[config.mk]
export PLATFORM = asap7
export DESIGN_NAME = spi_shift_engine
export DESIGN_NICKNAME = d
export VERILOG_FILES = /design/src/rtl/spi_shift_engine.sv
export SDC_FILE = /design/constraint.sdc
export NUM_CORES = 1
export LEC_CHECK = 0
export ABC_CLOCK_PERIOD_IN_PS = 420
export BUFFER_PORTS_ARGS = -buffer_cell BUFx2_ASAP7_75t_R
export CORE_MARGIN = 2.5
export CORE_UTILIZATION = 40
export CORNER = WC
export DETAILED_ROUTE_END_ITERATION = 10
export PLACE_DENSITY = 0.68
export SLEW_MARGIN = 5
export SYNTH_ARGS = -nofsm -noshare
export SYNTH_HDL_FRONTEND = slang
export SYNTH_SLANG_ARGS = --single-unit
[constraint.sdc]
# times in ps, capacitances in fF
create_clock -name clk_cpu -period 420 [get_ports clk_cpu]
set_clock_uncertainty 15 [all_clocks]
set_input_delay 21 -clock clk_cpu [delete_from_list [all_inputs] [get_ports clk_cpu]]
set_output_delay 21 -clock clk_cpu [all_outputs]
set_load 2 [all_outputs]
[src/rtl/spi_shift_engine.sv]
// SPI master shift datapath: MOSI shifts on SCK_inter fall, synchronized MISO sampled on rise, word returned with a one-cycle strobe.
// Define SPI_LOOPBACK_EN to feed MOSI into the MISO synchronizer for self-test; MISO is then unused.
module spi_shift_engine #(
   parameter int DATA_WIDTH  = 32,
   parameter int SYNC_STAGES = 2
) (
   input  logic                  clk_cpu,
   input  logic                  rst,
   input  logic                  SCK_inter,
   input  logic                  en_SCK,
   input  logic                  load_data,
   input  logic [DATA_WIDTH-1:0] NEW_SPI_DATA_OUT,
   input  logic [1:0]            SPI_DATA_LEN,
   input  logic                  MISO,
   output logic                  MOSI,
   output logic                  done,
   output logic                  load_data_in,
   output logic [DATA_WIDTH-1:0] SPI_DATA_IN_I
);
   localparam int IW = $clog2(DATA_WIDTH);

   typedef enum logic [1:0] {IDLE, SHIFT, FINISH} state_t;

   state_t                 state;
   logic                   sck_q, load_q;
   logic                   rise, fall, start;
   logic                   sync_src, miso_s;
   logic [SYNC_STAGES-1:0] sync_q, sync_d;
   logic [1:0]             len_q;
   logic [5:0]             bit_cnt, n_start, n_lat;
   logic [IW-1:0]          first_idx, shift_idx;
   logic [DATA_WIDTH-1:0]  tx_sh, rx_sh, rx_mask;

`ifdef SPI_LOOPBACK_EN
   assign sync_src = MOSI;
`else
   assign sync_src = MISO;
`endif

   if (SYNC_STAGES > 1) begin : g_sync_chain
      assign sync_d = {sync_q[SYNC_STAGES-2:0], sync_src};
   end else begin : g_sync_single
      assign sync_d = sync_src;
   end

   always_ff @(posedge clk_cpu or negedge rst) begin
      if (!rst) sync_q <= '0;
      else      sync_q <= sync_d;
   end

   assign miso_s = sync_q[SYNC_STAGES-1];

   assign rise  = SCK_inter & ~sck_q & en_SCK;
   assign fall  = ~SCK_inter & sck_q & en_SCK;
   assign start = load_data & ~load_q;

   // frame length 8*(len+1): 8, 16, 24 or 32
   assign n_start   = 6'({SPI_DATA_LEN, 3'b000}) + 6'd8;
   assign n_lat     = 6'({len_q, 3'b000}) + 6'd8;
   assign first_idx = IW'(n_start - 6'd1);
   assign shift_idx = IW'(bit_cnt - 6'd1);
   assign rx_mask   = {DATA_WIDTH{1'b1}} >> (DATA_WIDTH - int'(n_lat));

   always_ff @(posedge clk_cpu or negedge rst) begin
      if (!rst) begin
         state         <= IDLE;
         sck_q         <= 1'b0;
         load_q        <= 1'b0;
         len_q         <= '0;
         bit_cnt       <= '0;
         tx_sh         <= '0;
         rx_sh         <= '0;
         MOSI          <= 1'b0;
         done          <= 1'b1;
         load_data_in  <= 1'b0;
         SPI_DATA_IN_I <= '0;
      end else begin
         sck_q        <= SCK_inter;
         load_q       <= load_data;
         load_data_in <= 1'b0;
         case (state)
            IDLE: begin
               if (start) begin
                  tx_sh   <= NEW_SPI_DATA_OUT;
                  rx_sh   <= '0;
                  len_q   <= SPI_DATA_LEN;
                  bit_cnt <= n_start;
                  MOSI    <= NEW_SPI_DATA_OUT[first_idx];
                  done    <= 1'b0;
                  state   <= SHIFT;
               end
            end
            SHIFT: begin
               if (rise) begin
                  rx_sh   <= {rx_sh[DATA_WIDTH-2:0], miso_s};
                  bit_cnt <= bit_cnt - 6'd1;
                  if (bit_cnt == 6'd1) state <= FINISH;
               end else if (fall && bit_cnt != 6'd0 && bit_cnt != n_lat) begin
                  // bit_cnt rises remain, so the next bit to present is bit_cnt-1
                  MOSI <= tx_sh[shift_idx];
               end
            end
            FINISH: begin
               SPI_DATA_IN_I <= rx_sh & rx_mask;
               load_data_in  <= 1'b1;
               done          <= 1'b1;
               state         <= IDLE;
            end
            default: state <= IDLE;
         endcase
      end
   end
endmodule

==> metrics.txt, run 1 <==
max-cap viol count 0; placed cell count 756; Initial Util 0.4094; total power ~1.1 mW; Routed wire per std cell 1.803 um; CP cell instances BUFx3 -> AND4x2 -> XNOR2x2 -> NOR2x1 -> AND3x1 -> OR4x1 -> AOI211x1 -> AOI21x1; Worst EP arrival 520 ps; Power Density 10460 mW/mm2; nets@finish 860; clock-pin slew on the worst setup and hold paths roughly 21 ps; crit-path max cell delay 96 ps; Clk pwr share 0.249; clock root cell BUFx4; Post-Route WL 1.680 mm; Synth-to-Final Area Change 39.85%; CP max-delay cell DFFASRHQNx1; delay-heaviest family, CP simple AND/OR/NAND/NOR gates; DP HPWL 1.137 mm; total CTS buffers 17; Worst Tran Pin Value 166.9 ps; share of power burned in registers 0.382; Leak 1110 nW; Int Pwr 734.1 uW; final slew viol count 0; Worst Hold Class input pin to asynchronous set/reset pin; Vias per Instance approximately 6.2; Port Buffers 74; Finished Core Util 0.5726; failing checks setup timing; largest net degree at the start of global routing 40; CP Max Fanout 3; # setup viols final 1; clock sink count 113; vias in the first global route 5481; core area 184.4 um2; All-Layer GR Usage 0.05976; CTS tree built; synthesized instance count 463; Tmin final 448.7 ps; first-pass GRT wire length 2.710 mm; switch share 0.3344; distinct cell type count after synthesis 28; Clock Latency Late Sink around 120 ps; syn_area_per_cell 0.1631 um2; Post-DP Area 89.58 um2; row cnt 50; Chip Width ~19 um; antenna-violating nets left 0; # diodes 0; Routability Congestion between 0.5 and 0.6; combinational power share 0.369; Net Switching 369.4 uW; DRC 0; Synth Cell Area 75.51 um2; IO Pins 75; Critical Path RT roughly 490 ps; setup ws final -28.69 ps; H-tree depth 4; #FFs+latches synth 113; peak supply drop 3.283 mV; Die ar. 351.2 um2; initial DRC count 155; Final Cycle Share 1.068; gr ovfl total 0; Crit Path Class flip-flop to flip-flop; RSZ-0062 raised after global routing yes; chip height 18.74 um; clk buf depth 2; Critical Path Sink Type flip-flop; pre-CTS setup slack -33.33 ps; yosys warns 1; status complete, but fails checks; final hold violations 0; drt pass-1 iters 4; share of cells above drive strength 1 0.4050; type of origin of the critical path flip-flop; fin cells 932; Max Freq 2.229 GHz; Seq/Total Area, Yosys 0.5673; via count about 5800; Slew headroom 0.4784; CP bufs+invs 1; Design Area, Final 105.6 um2
-- cell usage in the layout, fill, tap and decap left out, types with 19 or more instances in the layout --
| master | count |
|---|---|
| NAND2x1 | 31 |
| OAI22x1 | 50 |
| BUFx10 | 19 |
| NOR2x1 | 19 |
| OA211x2 | 19 |
| AND3x1 | 27 |
| AO21x1 | 39 |
| INVx1 | 62 |
| BUFx2 | 240 |
| TIEHIx1 | 113 |
| DFFASRHQNx1 | 113 |
-- logic make-up after synthesis --
kind of cell,share of synthesized area
flip-flops,0.5673
buffers and inverters,0.07221
other,0.0005793
AND/OR/NAND/NOR,0.1325
AO/OA/AOI/OAI,0.2168
XOR/XNOR,0.01062
-- cell type report --
type                       count  area, um2
multi-input combinational    255      27.21
tap                          100      2.916
fill                         905      78.83
tie                          113      4.943
timing repair buffer         256      19.92
sequential                   113      42.84
clock buffer                  24      4.374
clock inverter                 7     0.5832
inverter                      64      2.829
-- worst register-to-register path, delay by kind of cell, from the launching register on --
family / cells / stage delay, ps
compound gates: 2 / 50
simple gates: 4 / 147
xor+xnor: 1 / 62
flops: 1 / 96
buf+inv: 1 / 43
-- power by group through the flow --
stage	registers [mW]	clock network, mW	logic (mW)
floorplan	0.417	0	0.302
global placement	0.425	0	0.367
detailed placement	0.427	0	0.371
CTS	0.421	0.278	0.398
global route	0.428	0.287	0.428
finish	0.422	0.276	0.408
-- per-layer routing --
metal,global-route usage,up-vias,part of all wire,wire [um]
M1,-,2182,-,-
M2,0.1254,3256,0.36,608
M3,0.1205,331,0.50,841
M4,0.02946,49,0.11,179
M5,0.01629,3,0.028,47
M6,0,0,0.0018,3
M7,0,-,0,0
-- flip-flops by register name (all words and copies together) (netlist names), 2 cells and up --
name,flops
len_q,2
SPI_DATA_IN_I,32
rx_sh,32
sync_q,2
state,2
bit_cnt,6
tx_sh,32
-- synth_stat cells --
cell | instances | area (um2)
DFFASRHQNx1 | 113 | 42.84
INVx1 | 64 | 2.799
OAI22x1 | 50 | 7.290
AO21x1 | 40 | 3.499
NAND2x1 | 31 | 2.712
AND3x1 | 27 | 2.362
BUFx2 | 26 | 1.895
NOR2x1 | 19 | 1.662
OA211x2 | 19 | 2.216
OR3x1 | 18 | 1.575
OA21x2 | 14 | 1.429
OAI21x1 | 12 | 1.400
AND2x2 | 6 | 0.5249
XNOR2x2 | 4 | 0.6415
AND4x1 | 3 | 0.3062
OR5x1 | 3 | 0.3499
BUFx12f | 2 | 0.5249
NAND2x2 | 2 | 0.2916
AND5x1 | 1 | 0.1166
AO22x1 | 1 | 0.1312
AO32x1 | 1 | 0.1166
AOI211x1 | 1 | 0.1750
AOI21x1 | 1 | 0.1166
BUFx3 | 1 | 0.08748
BUFx6f | 1 | 0.1458
OR4x1 | 1 | 0.1021
TIEHIx1 | 1 | 0.04374
XOR2x2 | 1 | 0.1604
-- path summary, 6_finish.rpt --
path,startpoint,to,slack (ps),cells past startpoint
max in group asynchronous,rst,SPI_DATA_IN_I[24],239,7
min,rst,rx_sh[12],6,6
max reg2reg,bit_cnt[1],MOSI,-29,8
min in group clk_cpu,en_SCK,bit_cnt[0],8,5
min reg2reg,sync_q[0],sync_q[1],54,1
max,bit_cnt[1],MOSI,-29,8
-- metrics by stage --
step	hold slack [ps]	TNS (ps)
5_1_grt	2.065	-35.63
2_1_floorplan	-36.84	-9.365
3_3_place_gp	13.27	-27.06
4_1_cts	3.654	-24.82
3_5_place_dp	13.03	-33.33
6_report	5.551	-28.69
-- timing repair --
action                     in CTS  in global routing
gates cloned                    0                  1
hold endpoints to repair      108                  0
setup buffers                   1                  1
pin swaps                       6                  4
setup endpoints to repair       1                  4
hold buffers                  142                  0
Power figures use the tool's default switching activity.
==> run 2, diff against run 1 <==
--- a/config.mk
+++ b/config.mk
@@ -8,10 +8,11 @@
 export ABC_CLOCK_PERIOD_IN_PS = 420
 export BUFFER_PORTS_ARGS = -buffer_cell BUFx2_ASAP7_75t_R
 export CORE_MARGIN = 2.5
-export CORE_UTILIZATION = 40
+export CORE_UTILIZATION = 53
 export CORNER = WC
+export CTS_CLUSTER_DIAMETER = 25
 export DETAILED_ROUTE_END_ITERATION = 10
-export PLACE_DENSITY = 0.68
+export PLACE_DENSITY = 0.83
 export SLEW_MARGIN = 5
 export SYNTH_ARGS = -nofsm -noshare
 export SYNTH_HDL_FRONTEND = slang
==> metrics.txt, run 2 (same netlist as run 1, synthesis figures left out) <==
setup ws final -42.39 ps (was -28.69 ps); clock sink count 113 (unchanged); Post-DP Area 88.78 um2 (was 89.58 um2); status complete, but fails checks (unchanged); Post-Route WL 1.867 mm (was 1.680 mm); Worst Tran Pin Value 165.5 ps (was 166.9 ps); chip height 16.94 um (was 18.74 um); clock-pin slew on the worst setup and hold paths 21 ps (about the same); Crit Path Class flip-flop to flip-flop (unchanged); Chip Width 16.94 um (was 18.74 um); clock root cell BUFx4 (unchanged); # diodes 0 (unchanged); CP max-delay cell DFFASRHQNx1 (unchanged); IO Pins 75 (unchanged); Critical Path Stages 8 (unchanged); Clock Latency Late Sink 124 ps (was 123 ps); area taken by flip-flops and latches 42.84 um2 (unchanged); initial DRC count 299 (was 155); Clk pwr share 0.256 (was 0.249); # setup viols final 1 (unchanged); drt pass-1 iters 4 (unchanged); Reg2Reg Depth 8 (unchanged); M4 routed WL 242 um (was 179 um); Worst Hold Class input pin to flip-flop (was input pin to asynchronous set/reset pin); via count 6098 (was 5821); failing checks setup timing (unchanged); Critical Path Sink Type flip-flop (unchanged); CTS tree built (unchanged); Slew headroom 0.4829 (was 0.4784); most frequent cells in the layout 236 x BUFx2, 113 x DFFASRHQNx1, 113 x TIEHIx1, 63 x INVx1, 50 x OAI22x1 (was 240 x BUFx2, 113 x DFFASRHQNx1, 113 x TIEHIx1, 62 x INVx1, 50 x OAI22x1); area of the multi-input gates 27.21 um2 (unchanged); peak supply drop 4.375 mV (was 3.283 mV); DP HPWL 1.118 mm (was 1.137 mm); largest net degree at the start of global routing 54 (was 40); gr ovfl total 0 (unchanged); Final Cycle Share 1.101 (was 1.068); Power Density 10710 mW/mm2 (was 10460 mW/mm2); Post-CTS Setup Bufs 0 (was 1); Port Buffers 74 (unchanged); Design Area, Final 104.8 um2 (was 105.6 um2); HP Start SPI_DATA_LEN[0]; Vias per Instance 6.679 (was 6.246); Tmin final 462.4 ps (was 448.7 ps); # fillers 526 (was 905); final slew viol count 0 (unchanged); CP bufs+invs 1 (unchanged); pre-CTS setup slack -32.00 ps (was -33.33 ps); row cnt 43 (was 50); Critical Path RT 515 ps (was 492 ps); Hold Crit Depth 5; Die ar. 286.8 um2 (was 351.2 um2); antenna-violating nets left 0 (unchanged); CP cell instances BUFx6f -> NAND2x2 -> XNOR2x2 -> OR3x1 -> AND3x1 -> OR4x1 -> AOI211x1 -> AOI21x1 (was BUFx3 -> AND4x2 -> XNOR2x2 -> NOR2x1 -> AND3x1 -> OR4x1 -> AOI211x1 -> AOI21x1); M2 wire length 554 um (was 608 um); Synth-to-Final Area Change 38.73% (was 39.85%); final hold violations 0 (unchanged); first-pass GRT wire length 2.912 mm (was 2.710 mm); Int Pwr 739.9 uW (was 734.1 uW); worst setup path start bit_cnt[0] (was bit_cnt[1]); combinational power share 0.365 (was 0.369); Net Switching 381.2 uW (was 369.4 uW); Leak 1097 nW (was 1110 nW); RSZ-0062 raised after global routing yes (unchanged); Worst EP arrival 558 ps (was 520 ps); Max Freq 2.163 GHz (was 2.229 GHz); max-cap viol count 0 (unchanged); delay-heaviest family, CP simple AND/OR/NAND/NOR gates (unchanged); Routability Congestion 0.5779 (was 0.5448); vias in the first global route 5682 (was 5481); H-tree depth 4 (unchanged); clk buf depth 2 (unchanged); WL M3 979 um (was 841 um); Hold WS 7.116 ps (was 5.551 ps); Top Registers SPI_DATA_IN_I x32, rx_sh x32, tx_sh x32 (unchanged); total CTS buffers 17 (unchanged); R2R Path Start bit_cnt[0] (was bit_cnt[1]); commonest non-fill, non-tap cell in the layout BUFx2 (unchanged); nets@finish 855 (was 860); share of cells above drive strength 1 0.4002 (was 0.4050); switch share 0.3397 (was 0.3344); DRC 0 (unchanged); CP Max Fanout 5 (was 3); share of power burned in registers 0.379 (was 0.382); Routed wire per std cell 2.045 um (was 1.803 um); Initial Util 0.5475 (was 0.4094); crit-path max cell delay 121 ps (was 96 ps); type of origin of the critical path flip-flop (unchanged); core area 137.9 um2 (was 184.4 um2); All-Layer GR Usage 0.07961 (was 0.05976)
run 2: cell types whose count changed in the layout (fill, tap and decap cells not counted), moves of 2 or more:
cell	change
BUFx6f	-2
BUFx2	-4
BUFx8	+3
BUFx3	+2
INVx3	-2
run 2: per-layer routing:
metal,track usage,part of all wire,vias to the layer above
M5,0.03110,0.049,0
M2,0.1540,0.30,3323
M3,0.1713,0.52,520
M4,0.03158,0.13,83
M1,-,-,2172
M6,0,0,0
M7,0,0,-
run 2: through the flow:
stage	utilization	TNS, ps	power [mW]	std cells
2_1_floorplan	-	-9.365	0.7190	575
3_3_place_gp	0.6437	-27.53	0.7860	739
3_5_place_dp	0.6437	-32.00	0.7933	739
4_1_cts	0.7579	-29.88	1.104	912
5_1_grt	0.7595	-51.32	1.155	913
6_report	0.7595	-42.39	1.122	913
run 2: final cells by class:
class / count / share of cell area
Multi-Input combinational cell: 255 / 0.2597
Inverter: 64 / 0.02686
Tap cell: 86 / 0.02394
Timing Repair Buffer: 251 / 0.1840
Tie cell: 113 / 0.04718
Clock buffer: 25 / 0.04440
Sequential cell: 113 / 0.4089
Clock inverter: 6 / 0.005010
run 2: final timing paths:
check                      slack (ps)    endpoint
max                               -42        MOSI
min                                 7    len_q[0]
max reg2reg                       -42        MOSI
min reg2reg                        48   sync_q[1]
max in group asynchronous         255  bit_cnt[5]
min in group asynchronous          11        done
run 2: worst register-to-register path, stage delays in order (launching register included):
cell and delay (ps):
DFFASRHQNx1 121, BUFx6f 46, NAND2x2 21, XNOR2x2 67, OR3x1 45, AND3x1 25, OR4x1 60, AOI211x1 29
AOI21x1 19
run 2: repair_timing:
| item | 4_1_cts | 5_1_grt |
|---|---|---|
| hold endpoints to repair | 97 | 0 |
| gates cloned | 0 | 1 |
| endpoints found under the setup margin | 1 | 6 |
| hold buffers | 142 | 0 |
| pin swaps | 4 | 9 |
run 2: power groups by stage:
stage / sequential [mW] / clock, mW / combinational [mW]
2_1_floorplan: 0.417 / 0 / 0.302
3_5_place_dp: 0.426 / 0 / 0.367
3_3_place_gp: 0.424 / 0 / 0.362
4_1_cts: 0.422 / 0.287 / 0.395
5_1_grt: 0.431 / 0.298 / 0.427
6_report: 0.426 / 0.287 / 0.410
==> run 3, diff against run 2 <==
--- a/config.mk
+++ b/config.mk
@@ -5,7 +5,7 @@
 export SDC_FILE = /design/constraint.sdc
 export NUM_CORES = 1
 export LEC_CHECK = 0
-export ABC_CLOCK_PERIOD_IN_PS = 420
+export ABC_CLOCK_PERIOD_IN_PS = 380
 export BUFFER_PORTS_ARGS = -buffer_cell BUFx2_ASAP7_75t_R
 export CORE_MARGIN = 2.5
 export CORE_UTILIZATION = 53
==> constraint.sdc (replaced) <==
# times in ps, capacitances in fF
create_clock -name clk_cpu -period 380 [get_ports clk_cpu]
set_clock_uncertainty 15 [all_clocks]
set_input_delay 19 -clock clk_cpu [delete_from_list [all_inputs] [get_ports clk_cpu]]
set_output_delay 19 -clock clk_cpu [all_outputs]
set_load 2 [all_outputs]
==> metrics.txt, run 3 (same netlist as run 1, synthesis figures left out) <==
Initial Util 0.5475 (unchanged); clock-pin slew on the worst setup and hold paths 21 ps (about the same); Slew headroom 0.5777 (was 0.4829); worst setup path start bit_cnt[0] (unchanged); first-pass GRT wire length 2.904 mm (was 2.912 mm); # setup viols final 2 (was 1); Worst Tran Pin Value 135.1 ps (was 165.5 ps); pre-CTS setup slack -65.79 ps (was -32.00 ps); Port Buffers 74 (unchanged); CP max-delay cell DFFASRHQNx1 (unchanged); area of the multi-input gates 27.44 um2 (was 27.21 um2); Tmin final 454.2 ps (was 462.4 ps); max-cap viol count 0 (unchanged); Chip Width 16.94 um (unchanged); share of cells above drive strength 1 0.4138 (was 0.4002); Clock Latency Late Sink 122 ps (was 124 ps); Final Cycle Share 1.195 (was 1.101); CP cell instances BUFx3 -> NAND2x2 -> XNOR2x2 -> OR3x1 -> AND3x1 -> OR4x1 -> AOI211x1 -> AOI21x1 (was BUFx6f -> NAND2x2 -> XNOR2x2 -> OR3x1 -> AND3x1 -> OR4x1 -> AOI211x1 -> AOI21x1); Routability Congestion 0.5783 (was 0.5779); drt pass-1 iters 4 (unchanged); CP Max Fanout 5 (unchanged); largest net degree at the start of global routing 56 (was 54); Die ar. 286.8 um2 (unchanged); row cnt 43 (unchanged); Worst Hold Class input pin to flip-flop (unchanged); Critical Path Sink Type flip-flop (unchanged); Max Freq 2.201 GHz (was 2.163 GHz); Synth-to-Final Area Change 40.99% (was 38.73%); vias in the first global route 5697 (was 5682); initial DRC count 202 (was 299); Worst EP arrival 549 ps (was 558 ps); Post-Route WL 1.837 mm (was 1.867 mm); nets@finish 868 (was 855); r2r endpoint MOSI (unchanged); total CTS buffers 17 (unchanged); commonest non-fill, non-tap cell in the layout BUFx2 (unchanged); All-Layer GR Usage 0.07833 (was 0.07961); most frequent cells in the layout 236 x BUFx2, 113 x DFFASRHQNx1, 113 x TIEHIx1, 62 x INVx1, 50 x OAI22x1 (was 236 x BUFx2, 113 x DFFASRHQNx1, 113 x TIEHIx1, 63 x INVx1, 50 x OAI22x1); Critical Path RT 474 ps (was 515 ps); Top Registers SPI_DATA_IN_I x32, rx_sh x32, tx_sh x32 (unchanged); Routed wire per std cell 1.982 um (was 2.045 um); clk buf depth 2 (unchanged); total power 1.257 mW (was 1.122 mW); Leak 1123 nW (was 1097 nW); failing checks setup timing (unchanged); setup ws final -74.24 ps (was -42.39 ps); worst reg-to-reg setup slack -74 ps (was -42 ps); # diodes 0 (unchanged); RSZ-0062 raised after global routing yes (unchanged); peak supply drop 4.766 mV (was 4.375 mV); chip height 16.94 um (unchanged); R2R Path Start bit_cnt[0] (unchanged); Power Density 11800 mW/mm2 (was 10710 mW/mm2); antenna-violating nets left 0 (unchanged); clock sink count 113 (unchanged); Setup crit end MOSI (unchanged); final hold violations 0 (unchanged); final slew viol count 0 (unchanged); DRC 0 (unchanged); CTS tree built (unchanged); DP HPWL 1.140 mm (was 1.118 mm); type of origin of the critical path flip-flop (unchanged); area taken by flip-flops and latches 42.84 um2 (unchanged); IO Pins 75 (unchanged); status complete, but fails checks (unchanged); Crit Path Class flip-flop to flip-flop (unchanged); H-tree depth 4 (unchanged); Vias per Instance 6.594 (was 6.679); core area 137.9 um2 (unchanged); # fillers 534 (was 526); clock root cell BUFx4 (unchanged); crit-path max cell delay 108 ps (was 121 ps); gr ovfl total 0 (unchanged); via count 6113 (was 6098); Reg2Reg Depth 8 (unchanged)
run 3: how the worst min path moves through the flow:
stage	start	end	cells after the start
after floorplan	rst	done	0
after global placement	MISO	sync_q[0]	1
after detailed placement	MISO	sync_q[0]	1
after CTS	SPI_DATA_LEN[1]	len_q[1]	5
after global routing	SPI_DATA_LEN[1]	len_q[1]	5
final	SPI_DATA_LEN[1]	len_q[1]	5
run 3: final cells by class:
type,instances,area share
clock buffer,22,0.03972
clock inverter,10,0.008354
inverter,64,0.02671
multi-input combinational,255,0.2577
sequential,113,0.4024
tap,86,0.02356
tie,113,0.04643
timing repair buffer,264,0.1952
run 3: where the power goes:
part / switching, mW / internal, mW / total (mW) / leakage [nW]
registers: 0.0933 / 0.374 / 0.467 / 236
logic: 0.217 / 0.259 / 0.477 / 786
clock network: 0.122 / 0.190 / 0.312 / 101
total: 0.432 / 0.823 / 1.26 / 1120
run 3: worst max-delay path: cells and delay by family, from the launching register on:
kind                      cells  cell delay (ps)
AOI/OAI and AO/OA             2               48
xor gates and xnor gates      1               66
buffers and inverters         1               47
DFF                           1              108
and+or+nand+nor               4              156
run 3: metal layers:
layer	up-vias	routed length, um	track usage
M6	0	0	0
M1	2199	-	-
M3	551	968	0.1684
M4	78	260	0.03502
M2	3285	536	0.1535
M5	0	72	0.02460
M7	-	0	0
run 3: stage by stage:
step / utilization / instances / setup TNS, ps / hold WS (ps) / cell area [um2]
floorplan: - / 575 / -49.34 / -38.84 / 80.70
global placement: 0.6564 / 753 / -72.53 / 10.97 / 90.54
detailed placement: 0.6564 / 753 / -83.49 / 11.12 / 90.54
CTS: 0.7689 / 925 / -70.47 / 1.739 / 106.1
global route: 0.7719 / 927 / -97.26 / 1.653 / 106.5
finish: 0.7719 / 927 / -77.53 / 7.086 / 106.5
run 3: repair_timing:
item	CTS	global route
pin swaps	3	3
hold buffers	139	0
endpoints found under the setup margin	27	20
endpoints found under the hold margin	157	0
setup buffers	1	2
